File: src/rtl/hazard_if.sv
// Hazard controller bundle: pipeline-side hazard inputs and controller outputs.
// The perf_* counters exist only when HAZ_PERF_CNT_EN is defined.
interface hazard_if #(
  parameter int REG_AW  = 5,
  parameter int NPCOP_W = 2
);
  logic [REG_AW-1:0]  id_ex_rt;
  logic               id_ex_mem_read;
  logic [REG_AW-1:0]  if_id_rs;
  logic [REG_AW-1:0]  if_id_rt;
  logic               if_id_use_rs;
  logic               if_id_use_rt;
  logic [NPCOP_W-1:0] npc_op;
  logic               dmem_busy;
  logic               stall_if;
  logic               bubble_ex;
  logic               flush_ifid;
  logic               freeze_all;
  logic [1:0]         state_o;
`ifdef HAZ_PERF_CNT_EN
  logic [31:0]        perf_stall;
  logic [31:0]        perf_flush;
  logic [31:0]        perf_freeze;
`endif

  modport master (
    output id_ex_rt, id_ex_mem_read, if_id_rs, if_id_rt,
    output if_id_use_rs, if_id_use_rt, npc_op, dmem_busy,
    input  stall_if, bubble_ex, flush_ifid, freeze_all, state_o
`ifdef HAZ_PERF_CNT_EN
    , input perf_stall, perf_flush, perf_freeze
`endif
  );

  modport slave (
    input  id_ex_rt, id_ex_mem_read, if_id_rs, if_id_rt,
    input  if_id_use_rs, if_id_use_rt, npc_op, dmem_busy,
    output stall_if, bubble_ex, flush_ifid, freeze_all, state_o
`ifdef HAZ_PERF_CNT_EN
    , output perf_stall, perf_flush, perf_freeze
`endif
  );
endinterface

File: src/rtl/hazard_ctrl.sv
// Pipeline hazard controller for the 5-stage MIPS core: multi-cycle load-use
// stall, multi-cycle redirect flush, and data-memory busy freeze.
// Optional cycle counters for stall/flush/freeze are enabled by HAZ_PERF_CNT_EN.
//
// state  | meaning
// RUN    | no hazard in progress; detect and serve the first cycle combinationally
// LSTALL | remaining load-use stall cycles (stall PC/IF-ID, bubble ID/EX)
// BFLUSH | remaining wrong-path flush cycles after a redirect
module hazard_ctrl #(
  parameter int REG_AW   = 5,
  parameter int NPCOP_W  = 2,
  parameter int LOAD_LAT = 1,
  parameter int BR_FLUSH = 1
) (
  input logic     clk,
  input logic     rst,
  hazard_if.slave hz
);

  typedef enum logic [1:0] {
    RUN    = 2'd0,
    LSTALL = 2'd1,
    BFLUSH = 2'd2
  } state_t;

  // Counter reload: the detection cycle itself is the first served cycle.
  localparam logic [3:0] LD_RELOAD = 4'(LOAD_LAT - 1);
  localparam logic [3:0] BR_RELOAD = 4'(BR_FLUSH - 1);

  generate
    if (LOAD_LAT < 1 || LOAD_LAT > 15) begin : g_bad_load_lat
      $error("hazard_ctrl: LOAD_LAT must be in 1..15");
    end
    if (BR_FLUSH < 1 || BR_FLUSH > 15) begin : g_bad_br_flush
      $error("hazard_ctrl: BR_FLUSH must be in 1..15");
    end
  endgenerate

  state_t             state, state_nxt;
  logic [3:0]         cnt, cnt_nxt;
  logic [REG_AW-1:0]  ex_rt, id_rs, id_rt;
  logic [NPCOP_W-1:0] npc_op;
  logic               load_use, redirect;

  assign ex_rt  = hz.id_ex_rt;
  assign id_rs  = hz.if_id_rs;
  assign id_rt  = hz.if_id_rt;
  assign npc_op = hz.npc_op;

  // Hazard detection; $zero is never a real dependency.
  always_comb begin
    load_use = hz.id_ex_mem_read && (ex_rt != '0) &&
               (((ex_rt == id_rs) && hz.if_id_use_rs) ||
                ((ex_rt == id_rt) && hz.if_id_use_rt));
    redirect = (npc_op != '0);
  end

  // State and remaining-cycle counter register.
  always_ff @(posedge clk) begin
    if (rst) begin
      state <= RUN;
      cnt   <= 4'd0;
    end else begin
      state <= state_nxt;
      cnt   <= cnt_nxt;
    end
  end

  // Next state and outputs; busy freeze overrides everything and holds progress.
  always_comb begin
    state_nxt     = state;
    cnt_nxt       = cnt;
    hz.stall_if   = 1'b0;
    hz.bubble_ex  = 1'b0;
    hz.flush_ifid = 1'b0;
    hz.freeze_all = 1'b0;
    hz.state_o    = rst ? 2'd0 : state;
    if (rst) begin
      state_nxt = RUN;
      cnt_nxt   = 4'd0;
    end else if (hz.dmem_busy) begin
      hz.freeze_all = 1'b1;
    end else begin
      case (state)
        RUN: begin
          if (load_use) begin
            hz.stall_if  = 1'b1;
            hz.bubble_ex = 1'b1;
            if (LOAD_LAT > 1) begin
              state_nxt = LSTALL;
              cnt_nxt   = LD_RELOAD;
            end
          end else if (redirect) begin
            hz.flush_ifid = 1'b1;
            if (BR_FLUSH > 1) begin
              state_nxt = BFLUSH;
              cnt_nxt   = BR_RELOAD;
            end
          end
        end
        LSTALL: begin
          hz.stall_if  = 1'b1;
          hz.bubble_ex = 1'b1;
          cnt_nxt      = cnt - 4'd1;
          if (cnt == 4'd1) state_nxt = RUN;
        end
        BFLUSH: begin
          hz.flush_ifid = 1'b1;
          cnt_nxt       = cnt - 4'd1;
          if (cnt == 4'd1) state_nxt = RUN;
        end
        default: begin
          state_nxt = RUN;
          cnt_nxt   = 4'd0;
        end
      endcase
    end
  end

`ifdef HAZ_PERF_CNT_EN
  // Saturating cycle counters for stall, flush and freeze activity.
  always_ff @(posedge clk) begin
    if (rst) begin
      hz.perf_stall  <= 32'd0;
      hz.perf_flush  <= 32'd0;
      hz.perf_freeze <= 32'd0;
    end else begin
      if (hz.stall_if && (hz.perf_stall != '1))    hz.perf_stall  <= hz.perf_stall + 32'd1;
      if (hz.flush_ifid && (hz.perf_flush != '1))  hz.perf_flush  <= hz.perf_flush + 32'd1;
      if (hz.freeze_all && (hz.perf_freeze != '1)) hz.perf_freeze <= hz.perf_freeze + 32'd1;
    end
  end
`endif

endmodule

File: src/flat_wrapper.sv
// flat-port wrapper written by rule: the top's interface ports become plain ports
module hazard_ctrl_flat 
#(
  parameter int REG_AW   = 5,
  parameter int NPCOP_W  = 2,
  parameter int LOAD_LAT = 1,
  parameter int BR_FLUSH = 1
)
  (clk, rst, hz_id_ex_rt, hz_id_ex_mem_read, hz_if_id_rs, hz_if_id_rt, hz_if_id_use_rs, hz_if_id_use_rt, hz_npc_op, hz_dmem_busy, hz_stall_if, hz_bubble_ex, hz_flush_ifid, hz_freeze_all, hz_state_o);
  hazard_if #(.REG_AW(REG_AW), .NPCOP_W(NPCOP_W)) hz_i ();
  input logic clk;
  input logic rst;
  input wire logic [$bits(hz_i.id_ex_rt)-1:0] hz_id_ex_rt;
  input wire logic [$bits(hz_i.id_ex_mem_read)-1:0] hz_id_ex_mem_read;
  input wire logic [$bits(hz_i.if_id_rs)-1:0] hz_if_id_rs;
  input wire logic [$bits(hz_i.if_id_rt)-1:0] hz_if_id_rt;
  input wire logic [$bits(hz_i.if_id_use_rs)-1:0] hz_if_id_use_rs;
  input wire logic [$bits(hz_i.if_id_use_rt)-1:0] hz_if_id_use_rt;
  input wire logic [$bits(hz_i.npc_op)-1:0] hz_npc_op;
  input wire logic [$bits(hz_i.dmem_busy)-1:0] hz_dmem_busy;
  output wire logic [$bits(hz_i.stall_if)-1:0] hz_stall_if;
  output wire logic [$bits(hz_i.bubble_ex)-1:0] hz_bubble_ex;
  output wire logic [$bits(hz_i.flush_ifid)-1:0] hz_flush_ifid;
  output wire logic [$bits(hz_i.freeze_all)-1:0] hz_freeze_all;
  output wire logic [$bits(hz_i.state_o)-1:0] hz_state_o;
  assign hz_i.id_ex_rt = hz_id_ex_rt;
  assign hz_i.id_ex_mem_read = hz_id_ex_mem_read;
  assign hz_i.if_id_rs = hz_if_id_rs;
  assign hz_i.if_id_rt = hz_if_id_rt;
  assign hz_i.if_id_use_rs = hz_if_id_use_rs;
  assign hz_i.if_id_use_rt = hz_if_id_use_rt;
  assign hz_i.npc_op = hz_npc_op;
  assign hz_i.dmem_busy = hz_dmem_busy;
  assign hz_stall_if = hz_i.stall_if;
  assign hz_bubble_ex = hz_i.bubble_ex;
  assign hz_flush_ifid = hz_i.flush_ifid;
  assign hz_freeze_all = hz_i.freeze_all;
  assign hz_state_o = hz_i.state_o;
  hazard_ctrl #(.REG_AW(REG_AW), .NPCOP_W(NPCOP_W), .LOAD_LAT(LOAD_LAT), .BR_FLUSH(BR_FLUSH)) u_core (.clk(clk), .rst(rst), .hz(hz_i));
endmodule
File: config.mk
export PLATFORM = asap7
export DESIGN_NAME = hazard_ctrl_flat
export DESIGN_NICKNAME = d
export VERILOG_FILES = /design/src/rtl/hazard_if.sv /design/src/rtl/hazard_ctrl.sv /design/src/flat_wrapper.sv
export SDC_FILE = /design/constraint.sdc
export NUM_CORES = 1
export LEC_CHECK = 0
export ABC_AREA = 1
export CORE_AREA = 1 1 5.1 5.3
export CORNER = BC
export DETAILED_ROUTE_END_ITERATION = 10
export DIE_AREA = 0 0 6.1 6.3
export DONT_BUFFER_PORTS = 1
export PLACE_DENSITY = 0.54
export RECOVER_POWER = 50
export SYNTH_ARGS = -nofsm -noshare
export SYNTH_HDL_FRONTEND = slang
export SYNTH_SLANG_ARGS = --single-unit
File: constraint.sdc
# times in ps, capacitances in fF
create_clock -name clk -period 200 [get_ports clk]
set_input_delay 10 -clock clk [delete_from_list [all_inputs] [get_ports clk]]
set_output_delay 10 -clock clk [all_outputs]
set_load 0.5 [all_outputs]
File: asap7_excerpts/config.mk
# Excerpt of asap7/config.mk
# The design's config.mk overrides what is set with ?=.
export DONT_USE_CELLS          = *x1p*_ASAP7* *xp*_ASAP7*
export DONT_USE_CELLS          += SDF* ICG*
export IO_PLACER_H             ?= M4
export IO_PLACER_V             ?= M5
export PLACE_DENSITY ?= 0.60
export MIN_ROUTING_LAYER       ?= M2
export MIN_CLK_ROUTING_LAYER   ?= M4
export MAX_ROUTING_LAYER       ?= M7
File: asap7_excerpts/tech.lef
# Excerpt of asap7/lef/asap7_tech_1x_201209.lef
LAYER M2
  TYPE ROUTING ;
  DIRECTION HORIZONTAL ;
  WIDTH 0.018 ;
  PITCH 0.045 0.036 ;
END M2
LAYER M3
  TYPE ROUTING ;
  DIRECTION VERTICAL ;
  PITCH 0.036 ;
  WIDTH 0.018 ;
END M3
LAYER M4
  TYPE ROUTING ;
  DIRECTION HORIZONTAL ;
  PITCH 0.048 ;
  WIDTH 0.024 ;
END M4
LAYER M5
  TYPE ROUTING ;
  DIRECTION VERTICAL ;
  PITCH 0.048 ;
  WIDTH 0.024 ;
END M5
LAYER M6
  TYPE ROUTING ;
  DIRECTION HORIZONTAL ;
  PITCH 0.064 ;
  WIDTH 0.032 ;
END M6
LAYER M7
  TYPE ROUTING ;
  DIRECTION VERTICAL ;
  PITCH 0.064 ;
  WIDTH 0.032 ;
  TYPE ROUTING ;
  DIRECTION VERTICAL ;
END M7
# Excerpt of asap7/lef/asap7sc7p5t_28_R_1x_220121a.lef
SITE asap7sc7p5t
  CLASS CORE ;
  SIZE 0.054 BY 0.270 ;
END asap7sc7p5t
File: asap7_excerpts/setRC.tcl
# Excerpt of asap7/setRC.tcl
# Resistance in kohm and capacitance in fF, per um of wire. Final timing uses extracted values instead.
set_layer_rc -layer M2 -resistance 4.62311E-02 -capacitance 1.84542E-01
set_layer_rc -layer M3 -resistance 3.63251E-02 -capacitance 1.53955E-01
set_layer_rc -layer M4 -resistance 2.03083E-02 -capacitance 1.89434E-01
set_layer_rc -layer M5 -resistance 1.93005E-02 -capacitance 1.71593E-01
set_layer_rc -layer M6 -resistance 1.18619E-02 -capacitance 1.76146E-01
set_layer_rc -layer M7 -resistance 1.25311E-02 -capacitance 1.47030E-01
set_wire_rc -signal -resistance 3.23151E-02 -capacitance 1.73323E-01
set_wire_rc -clock -resistance 5.13971E-02 -capacitance 1.44549E-01
File: asap7_excerpts/cells.lib
/* Parts of the Liberty data used for synthesis and timing (excerpt, values as in the source).
   Cells: for some kinds of gate, the type with the most total area after synthesis (run 1). Some
   cells of the worst setup path after synthesis (run 1) are included. Delay tables are given for
   some arcs of that path. Units and nominal conditions, the same in each file, are given once.
   Everything else is left out. */
/* asap7/lib/NLDM/asap7sc7p5t_OA_RVT_FF_nldm_211120.lib.gz */
library (asap7sc7p5t_OA_RVT_FF_nldm_211120) {
  delay_model : table_lookup;
  capacitive_load_unit (1,ff);
  leakage_power_unit : "1pW";
  time_unit : "1ps";
  voltage_unit : "1V";
  nom_temperature : 0;
  nom_voltage : 0.77;
  operating_conditions (PVT_0P77V_0C) {
    process : 1;
    temperature : 0;
    voltage : 0.77;
  }
  lu_table_template (delay_template_7x7_x1) {
    variable_1 : input_net_transition;
    variable_2 : total_output_net_capacitance;
  }
  cell (OAI21x1_ASAP7_75t_R) {
    area : 0.11664;
    pin (Y) {
      direction : output;
      function : "(!A1 * !A2) + (!B)";
      timing () {
        related_pin : "A2";
        timing_sense : negative_unate;
        timing_type : combinational;
        cell_rise (delay_template_7x7_x1) {
          index_1 ("5, 10, 20, 40, 80, 160, 320");
          index_2 ("0.72, 1.44, 2.88, 5.76, 11.52, 23.04, 46.08");
          values ( \
            "7.62249, 9.5004, 13.1941, 20.5259, 35.1274, 64.3086, 122.646", \
            "8.79694, 10.7015, 14.4116, 21.754, 36.3768, 65.5727, 123.861", \
            "10.6223, 12.7978, 16.8088, 24.1873, 38.8103, 68.0325, 126.366", \
            "13.2696, 15.9262, 20.5735, 28.794, 43.4584, 72.717, 131.206", \
            "17.2274, 20.5181, 26.2519, 36.0986, 52.9224, 82.4706, 140.835", \
            "23.354, 27.4966, 34.5892, 46.7621, 66.4664, 100.974, 160.968", \
            "32.9131, 38.2257, 47.4283, 62.7154, 87.3468, 128.026, 197.173" \
          );
        }
      }
    }
    pin (A1) {
      direction : input;
      capacitance : 1.23921;
    }
    pin (A2) {
      direction : input;
      capacitance : 1.07892;
    }
    pin (B) {
      direction : input;
      capacitance : 1.37889;
    }
  }
}
/* asap7/lib/NLDM/asap7sc7p5t_SIMPLE_RVT_FF_nldm_211120.lib.gz */
library (asap7sc7p5t_SIMPLE_RVT_FF_nldm_250407) {
  lu_table_template (delay_template_7x7) {
    variable_1 : input_net_transition;
    variable_2 : total_output_net_capacitance;
  }
  cell (NAND2x1_ASAP7_75t_R) {
    area : 0.08748;
    cell_leakage_power : 73.0228;
    leakage_power () {
      value : 73.0228;
    }
    pin (Y) {
      direction : output;
      function : "(!A) + (!B)";
    }
    pin (A) {
      direction : input;
      capacitance : 1.07898;
    }
    pin (B) {
      direction : input;
      capacitance : 1.08055;
    }
  }
  cell (NOR2x1_ASAP7_75t_R) {
    area : 0.08748;
    cell_leakage_power : 45.8729;
    leakage_power () {
      value : 45.8729;
    }
    pin (Y) {
      direction : output;
      function : "(!A * !B)";
    }
    pin (A) {
      direction : input;
      capacitance : 1.08944;
    }
    pin (B) {
      direction : input;
      capacitance : 1.10419;
    }
  }
  cell (NOR3x1_ASAP7_75t_R) {
    area : 0.16038;
    pin (Y) {
      direction : output;
      function : "(!A * !B * !C)";
      timing () {
        related_pin : "B";
        timing_sense : negative_unate;
        timing_type : combinational;
        cell_fall (delay_template_7x7) {
          index_1 ("5, 10, 20, 40, 80, 160, 320");
          index_2 ("0.72, 1.44, 2.88, 5.76, 11.52, 23.04, 46.08");
          values ( \
            "8.40637, 10.2052, 13.6794, 20.475, 33.9215, 60.7056, 114.203", \
            "9.85096, 11.6699, 15.1826, 22.0241, 35.4982, 62.2836, 115.812", \
            "12.4117, 14.5672, 18.2707, 25.1415, 38.6709, 65.4916, 119.049", \
            "15.9457, 18.6904, 23.5015, 31.4062, 45.0915, 71.9408, 125.494", \
            "20.7883, 24.4235, 30.5755, 40.8467, 57.4381, 84.9124, 138.49", \
            "27.8126, 32.4058, 40.4233, 53.8723, 75.5262, 109.448, 164.545", \
            "38.0671, 43.9657, 54.4301, 71.7294, 100.177, 144.355, 213.124" \
          );
        }
      }
    }
    pin (A) {
      direction : input;
      capacitance : 1.43523;
    }
    pin (B) {
      direction : input;
      capacitance : 1.39649;
    }
    pin (C) {
      direction : input;
      capacitance : 1.3572;
    }
  }
  cell (XNOR2x1_ASAP7_75t_R) {
    area : 0.17496;
    cell_leakage_power : 147.466;
    leakage_power () {
      value : 147.466;
    }
    pin (Y) {
      direction : output;
      function : "(A * B) + (!A * !B)";
    }
    pin (A) {
      direction : input;
      capacitance : 1.68122;
    }
    pin (B) {
      direction : input;
      capacitance : 1.69924;
    }
  }
}
# [Use of the excerpt's cells after synthesis (run 1)]
[synth_cells_by_type] cell="XNOR2x1" count=10 area_um2=1.750
[synth_cells_by_type] cell="NAND2x1" count=6 area_um2=0.525
[synth_cells_by_type] cell="NOR2x1" count=6 area_um2=0.525
[synth_cells_by_type] cell="NOR3x1" count=2 area_um2=0.321
[synth_cells_by_type] cell="OAI21x1" count=1 area_um2=0.117
[synth_cells_by_type] cell="types not in the excerpt (12)" count=23 area_um2=2.347
[synth_cells_by_type] cell="total" count=48 area_um2=5.584

# [Worst setup path after synthesis (run 1), arc by arc]
# No wires, ideal clock.
[synth_path_start] path_type="input port to output port" port_arrival_ps=10.0
[synth_arcs] cell="XNOR2x1" arc="A to Y" edge_in_out="fall to fall" input_transition_ps=0.0 output_load_fF=2.04 cell_delay_ps=14.3
[synth_arcs] cell="NAND2x2" arc="A to Y" edge_in_out="fall to rise" input_transition_ps=14.5 output_load_fF=2.45 cell_delay_ps=12.2
[synth_arcs] cell="NOR3x1" arc="B to Y" edge_in_out="rise to fall" input_transition_ps=14.1 output_load_fF=1.08 cell_delay_ps=11.9
[synth_arcs] cell="OAI21x1" arc="A2 to Y" edge_in_out="fall to rise" input_transition_ps=14.7 output_load_fF=1.10 cell_delay_ps=10.7
[synth_arcs] cell="NOR2x1" arc="B to Y" edge_in_out="rise to fall" input_transition_ps=14.4 output_load_fF=1.08 cell_delay_ps=9.0
[synth_arcs] cell="BUFx2" arc="A to Y" edge_in_out="fall to fall" input_transition_ps=10.2 output_load_fF=0.50 cell_delay_ps=13.7
[synth_capture] arrival_ps=81.7 required_ps=190.0 slack_ps=108.3

==> results by group, run 1 <==
Power and ir drop
  – Clock Power Share: 0%
  – Total power: about 33 uW
  – Sequential power share: 0%
  – Sw frac: 41.7%
  – Peak VDD IR: between 0.0006 and 0.0007 V
  – Gate power share: 100.0%
  – Pwr dens: 5190 nW/um2
  – Internal power: around 19 uW
  – Cell leakage power: 4.08 nW
  – Sw Pwr: 13.6 uW

Synth
  – Synth warnings: 1
  – Synth Instances: 48
  – Synth Cell Area: 5.58 um2
  – Post-synthesis sequential area ratio: 0%
  – Count of cell types in the netlist: 17
  – Synth top area cells: XNOR2x1 31%, XOR2x2 14%, NAND2x1 9.4%
  – Mapped Avg Cell Area: 0.116 um2
  – Yosys top cell by area: XNOR2x1
  – Post-synth top area share: 31.3%

Worst setup path
  – Worst Path Max Fanout: 4
  – Worst EP arrival: 74 ps
  – Setup Crit Path Kind: primary input to output pin
  – CP Launch Type: primary input
  – Critical Path RT: about 190 ps
  – CP Capture Type: output pin

STA
  – Setup TNS: 0 ps
  – Rel. slew slack: 93.8%
  – Final setup margin: 116 ps
  – Crit path time final: 83.6 ps
  – RSZ-0062 raised after global routing: false
  – Highest clock rate: 12000 MHz
  – Finish-stage setup viols: 0
  – Hold Fails Final Rpt: 0
  – Final Max Tran Viols: 0
  – Final Cycle Share: 41.8%
  – Actual slew at the worst max-slew pin: 19.9 ps

Place
  – IO Port Bufs: 0
  – Final HPWL DP: between 80 and 90 um
  – Pre-CTS setup slack: 116 ps
  – Placed instance area: 6.28 um2
  – GP Congestion: 0.477

Detailed routing
  – Via/cell ratio: approximately 3.9
  – DR pass1 iterations: 1
  – Final wirelength: 84 um
  – Initial DRC count: 0
  – Via count of the routed design: 298
  – DRC: 0
  – Post-route ant nets: 0
  – WL/cell: roughly 1.1 um

Die
  – Die Y: 6.30 um
  – Std cell rows: 15
  – Die X: 6.10 um
  – Die footprint: 38.4 um2
  – CORE AREA: 16.4 um2
  – Initial Utilization: 34.0%
  – IO Pins: 29

GRT
  – Vias in the first global route: ~360
  – Grt ovf: 0
  – All-Layer GR Usage: 2.77%
  – First-pass GRT wire length: 138 um
  – Maximum number of pins on one net before global-route repair: 5

Cells and area
  – Area of the multi-input gates: 5.10 um2
  – Fillers: 91
  – Antenna fix cells: 0
  – Seq_cells: 0
  – Post-route cell area: 6.28 um2
  – Layout overhead on the synthesized area: 12.5%
  – Final core utilization: a little under two fifths
  – Clock Buffer Count: 0
  – Register area: 0 um2
  – Share of layout cells above drive strength 1: 23.9%
  – Nets: 71

Hold path
  – HP Class: primary input to output pin

Clocking
  – # resized after CTS: 0
  – Hold-fix buffers at CTS: 0
  – Setup Buffers After CTS: 0

Run status
  – Status: complete, no violations

Job
  – Max-cap check violation count: 0
==> critical path, stage by stage <==
cell and delay, ps:
XNOR2x1 16, NAND2x2 11, NOR2x1 10, NAND2x1 9, NAND2x1 8, AOI21x1 8
==> cells by family after synthesis <==
| family | count (synthesis) | share of synthesized area (%) |
|---|---|---|
| xor gates and xnor gates | 15 | 45.7 |
| other | 1 | 0.783 |
| and+or+nand+nor | 20 | 38.1 |
| AOI/OAI and AO/OA | 4 | 7.57 |
| buffers and inverters | 8 | 7.83 |
==> Yosys cell counts <==
| cell | number |
|---|---|
| NAND3x1 | 1 |
| NOR2x1 | 6 |
| AOI21x1 | 1 |
| AO21x1 | 1 |
| OA21x2 | 1 |
| NAND2x1 | 6 |
| NAND2x2 | 2 |
| XOR2x2 | 5 |
| OR2x4 | 1 |
| OAI21x1 | 1 |
| TIELOx1 | 1 |
| BUFx2 | 3 |
| OR2x2 | 1 |
| XNOR2x1 | 10 |
| OR3x2 | 1 |
| INVx1 | 5 |
| NOR3x1 | 2 |
==> power by group through the flow <==
stage	Clock, mW	Sequential, mW	Combinational [mW]
2_1_floorplan	0	0	0.0326
3_3_place_gp	0	0	0.0329
3_5_place_dp	0	0	0.0329
4_1_cts	0	0	0.0329
5_1_grt	0	0	0.0341
6_report	0	0	0.0326
==> cells in the final DEF (no fill, tap or decap) <==
cell type | synthesis | routed
OR2x2 | 1 | 1
INVx1 | 5 | 5
AO21x1 | 1 | 1
OR2x4 | 1 | 1
NOR3x1 | 2 | 2
OA21x2 | 1 | 1
OR3x2 | 1 | 1
NOR2x1 | 6 | 6
XOR2x2 | 5 | 5
OAI21x1 | 1 | 1
TIELOx1 | 1 | 2
XNOR2x1 | 10 | 10
NAND2x1 | 6 | 6
AOI21x1 | 1 | 1
NAND3x1 | 1 | 1
NAND2x2 | 2 | 2
==> final timing paths <==
check	startpoint	end	cells past startpoint
max	hz_id_ex_rt[0]	hz_flush_ifid	6
min	rst	hz_freeze_all	1
==> layer usage <==
metal	routed length (um)	up-vias	track usage (%)
M7	0	-	0
M6	0	0	0
M5	13	0	2.29
M4	18	14	2.64
M3	28	33	4.15
M2	23	131	5.01
M1	-	120	-
==> area by class of cell <==
cell class / count / area share [%]
inverters: 5 / 3.48
multi-input cells: 39 / 81.2
well taps: 30 / 13.9
tie cells: 2 / 1.39
==> metrics by stage <==
stage,std cells,hold WS [ps]
detailed placement,76,25.6
finish,76,25.4
global route,76,25.8
CTS,76,25.6
global placement,76,25.6
floorplan,49,24.9
Power figures use the tool's default switching activity.
==> run 2: changes to the inputs <==
==> constraint.sdc (replaced) <==
# times in ps, capacitances in fF
create_clock -name clk -period 80 [get_ports clk]
set_input_delay 4 -clock clk [delete_from_list [all_inputs] [get_ports clk]]
set_output_delay 4 -clock clk [all_outputs]
set_load 0.5 [all_outputs]
==> results by group, run 2 (synthesized netlist as in run 1, its figures left out) <==
Place
  – Final HPWL DP: 84.5 um (-0.94%)
  – GP Congestion: 0.486 (+1.7%)
  – IO Port Bufs: 0 (unchanged)

Worst setup path
  – Critical path, cell by cell: XNOR2x1, NAND2x1, INVx1, NAND2x1, NAND2x1, AOI21x1
  – Worst EP arrival: 68 ps (-6 ps)
  – Slowest-stage cell, CP: NAND2x1
  – Worst Path Max Fanout: 4 (unchanged)
  – Top cell by count, worst path: NAND2x1
  – Setup Crit Path Kind: primary input to output pin
  – CP peak stage delay: 14 ps (-2 ps)
  – Critical Path RT: 76 ps (-114 ps)
  – CP Launch Type: primary input
  – CP Capture Type: output pin

Detailed routing
  – DR WL M4: 20 um (+11%)
  – Initial DRC count: 0 (unchanged)
  – Via/cell ratio: 4.05 (+3.4%)
  – WL/cell: 1.12 um (+1.2%)
  – Via count of the routed design: 308 (+3.4%)
  – DR WL M3: 27 um (-3.6%)
  – Top Metal Used: M5
  – DR pass1 iterations: 1 (unchanged)
  – DRC: 0 (unchanged)
  – Post-route ant nets: 0 (unchanged)
  – Final wirelength: 85 um (+1.2%)
  – Routed length on M2: 23 um (unchanged)

STA
  – Crit path time final: 71.7 ps
  – Hold Fails Final Rpt: 0 (unchanged)
  – Rel. slew slack: 93.8% (about the same)
  – Final Cycle Share: 89.6%
  – Final Max Tran Viols: 0 (unchanged)
  – Finish-stage setup viols: 0 (unchanged)
  – RSZ-0062 raised after global routing: false
  – Setup TNS: 0 ps (unchanged)
  – Actual slew at the worst max-slew pin: 20.0 ps (+0.123 ps)
  – Highest clock rate: 14000 MHz

GRT
  – First-pass GRT wire length: 127 um (-8.0%)
  – Maximum number of pins on one net before global-route repair: 5 (unchanged)
  – Grt ovf: 0 (unchanged)
  – Vias in the first global route: 331 (-6.8%)
  – All-Layer GR Usage: 2.54% (-0.23 points)

Cells and area
  – Clock Buffer Count: 0 (unchanged)
  – Seq_cells: 0 (unchanged)
  – Share of layout cells above drive strength 1: 23.9% (unchanged)
  – Most common cell after layout, fill and taps aside: XNOR2x1
  – Antenna fix cells: 0 (unchanged)
  – Layout overhead on the synthesized area: 12.5% (unchanged)
  – Register area: 0 um2 (unchanged)
  – Nets: 71 (unchanged)
  – Most frequent cells in the layout: 10 x XNOR2x1, 6 x NOR2x1, 6 x NAND2x1

Die
  – CORE AREA: 16.4 um2 (unchanged)
  – Die X: 6.10 um (unchanged)
  – IO Pins: 29 (unchanged)
  – Die Y: 6.30 um (unchanged)
  – Std cell rows: 15 (unchanged)
  – Die footprint: 38.4 um2 (unchanged)
  – Initial Utilization: 34.0% (unchanged)

Clocking
  – Setup Buffers After CTS: 0 (unchanged)
  – Hold-fix buffers at CTS: 0 (unchanged)
  – # resized after CTS: 0 (unchanged)

Power and ir drop
  – Cell leakage power: 4.08 nW (unchanged)
  – Total power: 81.6 uW (+150%)
  – Peak VDD IR: 0.00208 V (+200%)
  – Pwr dens: 13000 nW/um2 (+150%)

Job
  – Max-cap check violation count: 0 (unchanged)

Hold path
  – Hold Path Origin: rst
  – HP Class: primary input to output pin
  – Hold Crit Endpoint: hz_freeze_all
  – Hold path depth: 1 (unchanged)

Run status
  – Status: complete, no violations
run 2: worst max-delay path, delay by kind of cell:
family                 cells  cell delay [ps]
XOR/XNOR                   1               13
AO/OA/AOI/OAI              1                9
AND/OR/NAND/NOR            3               32
buffers and inverters      1                9
run 2: through the flow:
| stage | hold slack [ps] | cell area (um2) | setup slack, ps | cells | utilization (%) |
|---|---|---|---|---|---|
| after detailed placement | 13.7 | 6.28 | 7.73 | 76 | 38.3 |
| final | 13.4 | 6.28 | 8.33 | 76 | 38.3 |
| after CTS | 13.7 | 6.28 | 7.80 | 76 | 38.3 |
| after floorplan | 12.9 | 5.63 | 0.253 | 49 | - |
| after global routing | 13.9 | 6.28 | 4.43 | 76 | 38.3 |
| after global placement | 13.6 | 6.28 | 7.86 | 76 | 38.3 |
run 2: cell type report:
class,count,area [um2]
tie cells,2,0.0875
well taps,30,0.875
fillers,90,10.1
inverters,5,0.219
multi-input cells,39,5.10
run 2: power by group:
| part | switching (mW) | internal [mW] | total [mW] |
|---|---|---|---|
| clock | 0 | 0 | 0 |
| combinational | 0.0340 | 0.0476 | 0.0816 |
| sequential | 0 | 0 | 0 |
run 2: worst max-delay path by stage:
stage,start,endpoint,slack (ps),cells past startpoint
floorplan,hz_id_ex_rt[4],hz_stall_if,0.3,6
global placement,hz_id_ex_rt[2],hz_flush_ifid,8,6
detailed placement,hz_id_ex_rt[2],hz_flush_ifid,8,6
CTS,hz_id_ex_rt[2],hz_flush_ifid,8,6
global route,hz_id_ex_rt[2],hz_flush_ifid,4,6
finish,hz_id_ex_rt[2],hz_flush_ifid,8,6
run 2: per-layer routing:
metal,track usage (%),up-vias
M2,5.22,133
M4,2.41,18
M6,0,0
M7,0,-
M5,2.18,0
M3,3.25,33
M1,-,124
==> run 3: changes to the inputs <==
--- a/config.mk
+++ b/config.mk
@@ -13,6 +13,7 @@
 export DONT_BUFFER_PORTS = 1
 export PLACE_DENSITY = 0.54
 export RECOVER_POWER = 50
+export SKIP_LAST_GASP = 1
 export SYNTH_ARGS = -nofsm -noshare
 export SYNTH_HDL_FRONTEND = slang
 export SYNTH_SLANG_ARGS = --single-unit
==> constraint.sdc (replaced) <==
# times in ps, capacitances in fF
create_clock -name clk -period 90 [get_ports clk]
set_input_delay 4.5 -clock clk [delete_from_list [all_inputs] [get_ports clk]]
set_output_delay 4.5 -clock clk [all_outputs]
set_load 0.5 [all_outputs]
==> results by group, run 3 (synthesized netlist as in run 1, its figures left out) <==
Run status
  – Status: complete, no violations

Worst setup path
  – Setup Crit Path Kind: primary input to output pin
  – Critical Path RT: 86 ps (+10 ps)
  – Slowest-stage cell, CP: XNOR2x1
  – CP peak stage delay: 15 ps (about the same)
  – Top cell by count, worst path: NAND2x1
  – Crit-path leading delay family: simple AND/OR/NAND/NOR gates
  – Worst Path Max Fanout: 4 (unchanged)
  – CP Buf/Inv Count: 0 (-1)
  – CP Capture Type: output pin
  – Worst EP arrival: 68 ps (about the same)
  – CP Launch Type: primary input
  – Critical path, cell by cell: XNOR2x1, NAND2x2, NOR2x1, NAND2x1, NAND2x1, AOI21x1

Die
  – Die Y: 6.30 um (unchanged)
  – IO Pins: 29 (unchanged)
  – Initial Utilization: 34.0% (unchanged)
  – Die X: 6.10 um (unchanged)
  – CORE AREA: 16.4 um2 (unchanged)
  – Die footprint: 38.4 um2 (unchanged)
  – Std cell rows: 15 (unchanged)

GRT
  – First-pass GRT wire length: 135 um (+6.3%)
  – Grt ovf: 0 (unchanged)
  – Vias in the first global route: 356 (+7.6%)
  – Maximum number of pins on one net before global-route repair: 5 (unchanged)
  – All-Layer GR Usage: 2.67% (+0.13 points)

Power and ir drop
  – Peak VDD IR: 0.00177 V (-15%)
  – Sequential power share: 0% (unchanged)
  – Sw Pwr: 30.3 uW (-11%)
  – Sw frac: 41.7% (+0.044 points)
  – Cell leakage power: 4.08 nW (unchanged)
  – Clock Power Share: 0% (unchanged)
  – Gate power share: 100.0% (about the same)
  – Internal power: 42.3 uW (-11%)
  – Pwr dens: 11500 nW/um2 (-11%)

Cells and area
  – Seq_cells: 0 (unchanged)
  – Fillers: 86 (-4.4%)
  – Share of layout cells above drive strength 1: 23.9% (unchanged)
  – Register area: 0 um2 (unchanged)
  – Most frequent cells in the layout: 10 x XNOR2x1, 6 x NOR2x1, 6 x NAND2x1
  – Most common cell after layout, fill and taps aside: XNOR2x1
  – Antenna fix cells: 0 (unchanged)
  – Finished Layout Cells: 76 (unchanged)
  – Clock Buffer Count: 0 (unchanged)
  – Nets: 71 (unchanged)
  – Layout overhead on the synthesized area: 12.5% (unchanged)

STA
  – Rel. slew slack: 94.0% (+0.21 points)
  – Finish-stage setup viols: 0 (unchanged)
  – Crit path time final: 72.5 ps
  – Final Max Tran Viols: 0 (unchanged)
  – Setup TNS: 0 ps (unchanged)
  – RSZ-0062 raised after global routing: false
  – Actual slew at the worst max-slew pin: 19.3 ps (-0.657 ps)
  – Final Cycle Share: 80.5%
  – Hold Fails Final Rpt: 0 (unchanged)
  – Highest clock rate: between 10000 and 15000 MHz

Clocking
  – Setup Buffers After CTS: 0 (unchanged)
  – # resized after CTS: 0 (unchanged)
  – Hold-fix buffers at CTS: 0 (unchanged)

Detailed routing
  – DR WL M3: 28 um (+3.7%)
  – Routed length on M2: 23 um (unchanged)
  – WL/cell: 1.13 um (+1.2%)
  – Top Metal Used: M5
  – DRC: 0 (unchanged)
  – DR pass1 iterations: 1 (unchanged)
  – Final wirelength: 86 um (+1.2%)
  – Post-route ant nets: 0 (unchanged)
  – DR WL M4: 20 um (unchanged)
  – Via/cell ratio: 4.09 (+0.97%)
  – Via count of the routed design: 311 (+0.97%)
  – Initial DRC count: 0 (unchanged)

Job
  – Max-cap check violation count: 0 (unchanged)

Place
  – Final HPWL DP: 85 um (+0.59%)
  – GP Congestion: 0.474 (-2.4%)
  – IO Port Bufs: 0 (unchanged)
  – DP Cell Count: 76 (unchanged)

Hold path
  – HP Class: primary input to output pin
==> run 3: metal layers <==
layer	vias up	global-route usage [%]
M7	-	0
M6	0	0
M5	0	2.07
M4	16	2.64
M3	35	3.91
M2	138	5.01
M1	122	-
==> run 3: worst paths after layout <==
path	start	endpoint	cells after the start
max	hz_id_ex_rt[4]	hz_flush_ifid	6
min	rst	hz_freeze_all	1
==> run 3: final cells by class <==
cell class	instances	area, um2	area share, %
Tie cell	2	0.0875	1.39
Inverter	5	0.219	3.48
Multi-Input combinational cell	39	5.10	81.2
Tap cell	30	0.875	13.9
==> run 3: power groups by stage <==
stage / Clock [mW] / Sequential, mW / Combinational (mW)
after floorplan: 0 / 0 / 0.0725
after global placement: 0 / 0 / 0.0731
after detailed placement: 0 / 0 / 0.0731
after CTS: 0 / 0 / 0.0733
after global routing: 0 / 0 / 0.0757
final: 0 / 0 / 0.0726
==> run 3: per-stage QoR <==
step,hold WS [ps],instance area (um2),power (mW),utilization (%),worst slack (ps)
finish,14.4,6.28,0.0726,38.3,17.5
CTS,14.7,6.28,0.0733,38.3,16.5
global placement,14.6,6.28,0.0731,38.3,16.7
floorplan,13.9,5.63,0.0725,-,9.25
detailed placement,14.7,6.28,0.0731,38.3,17.0
global route,14.9,6.28,0.0757,38.3,12.9
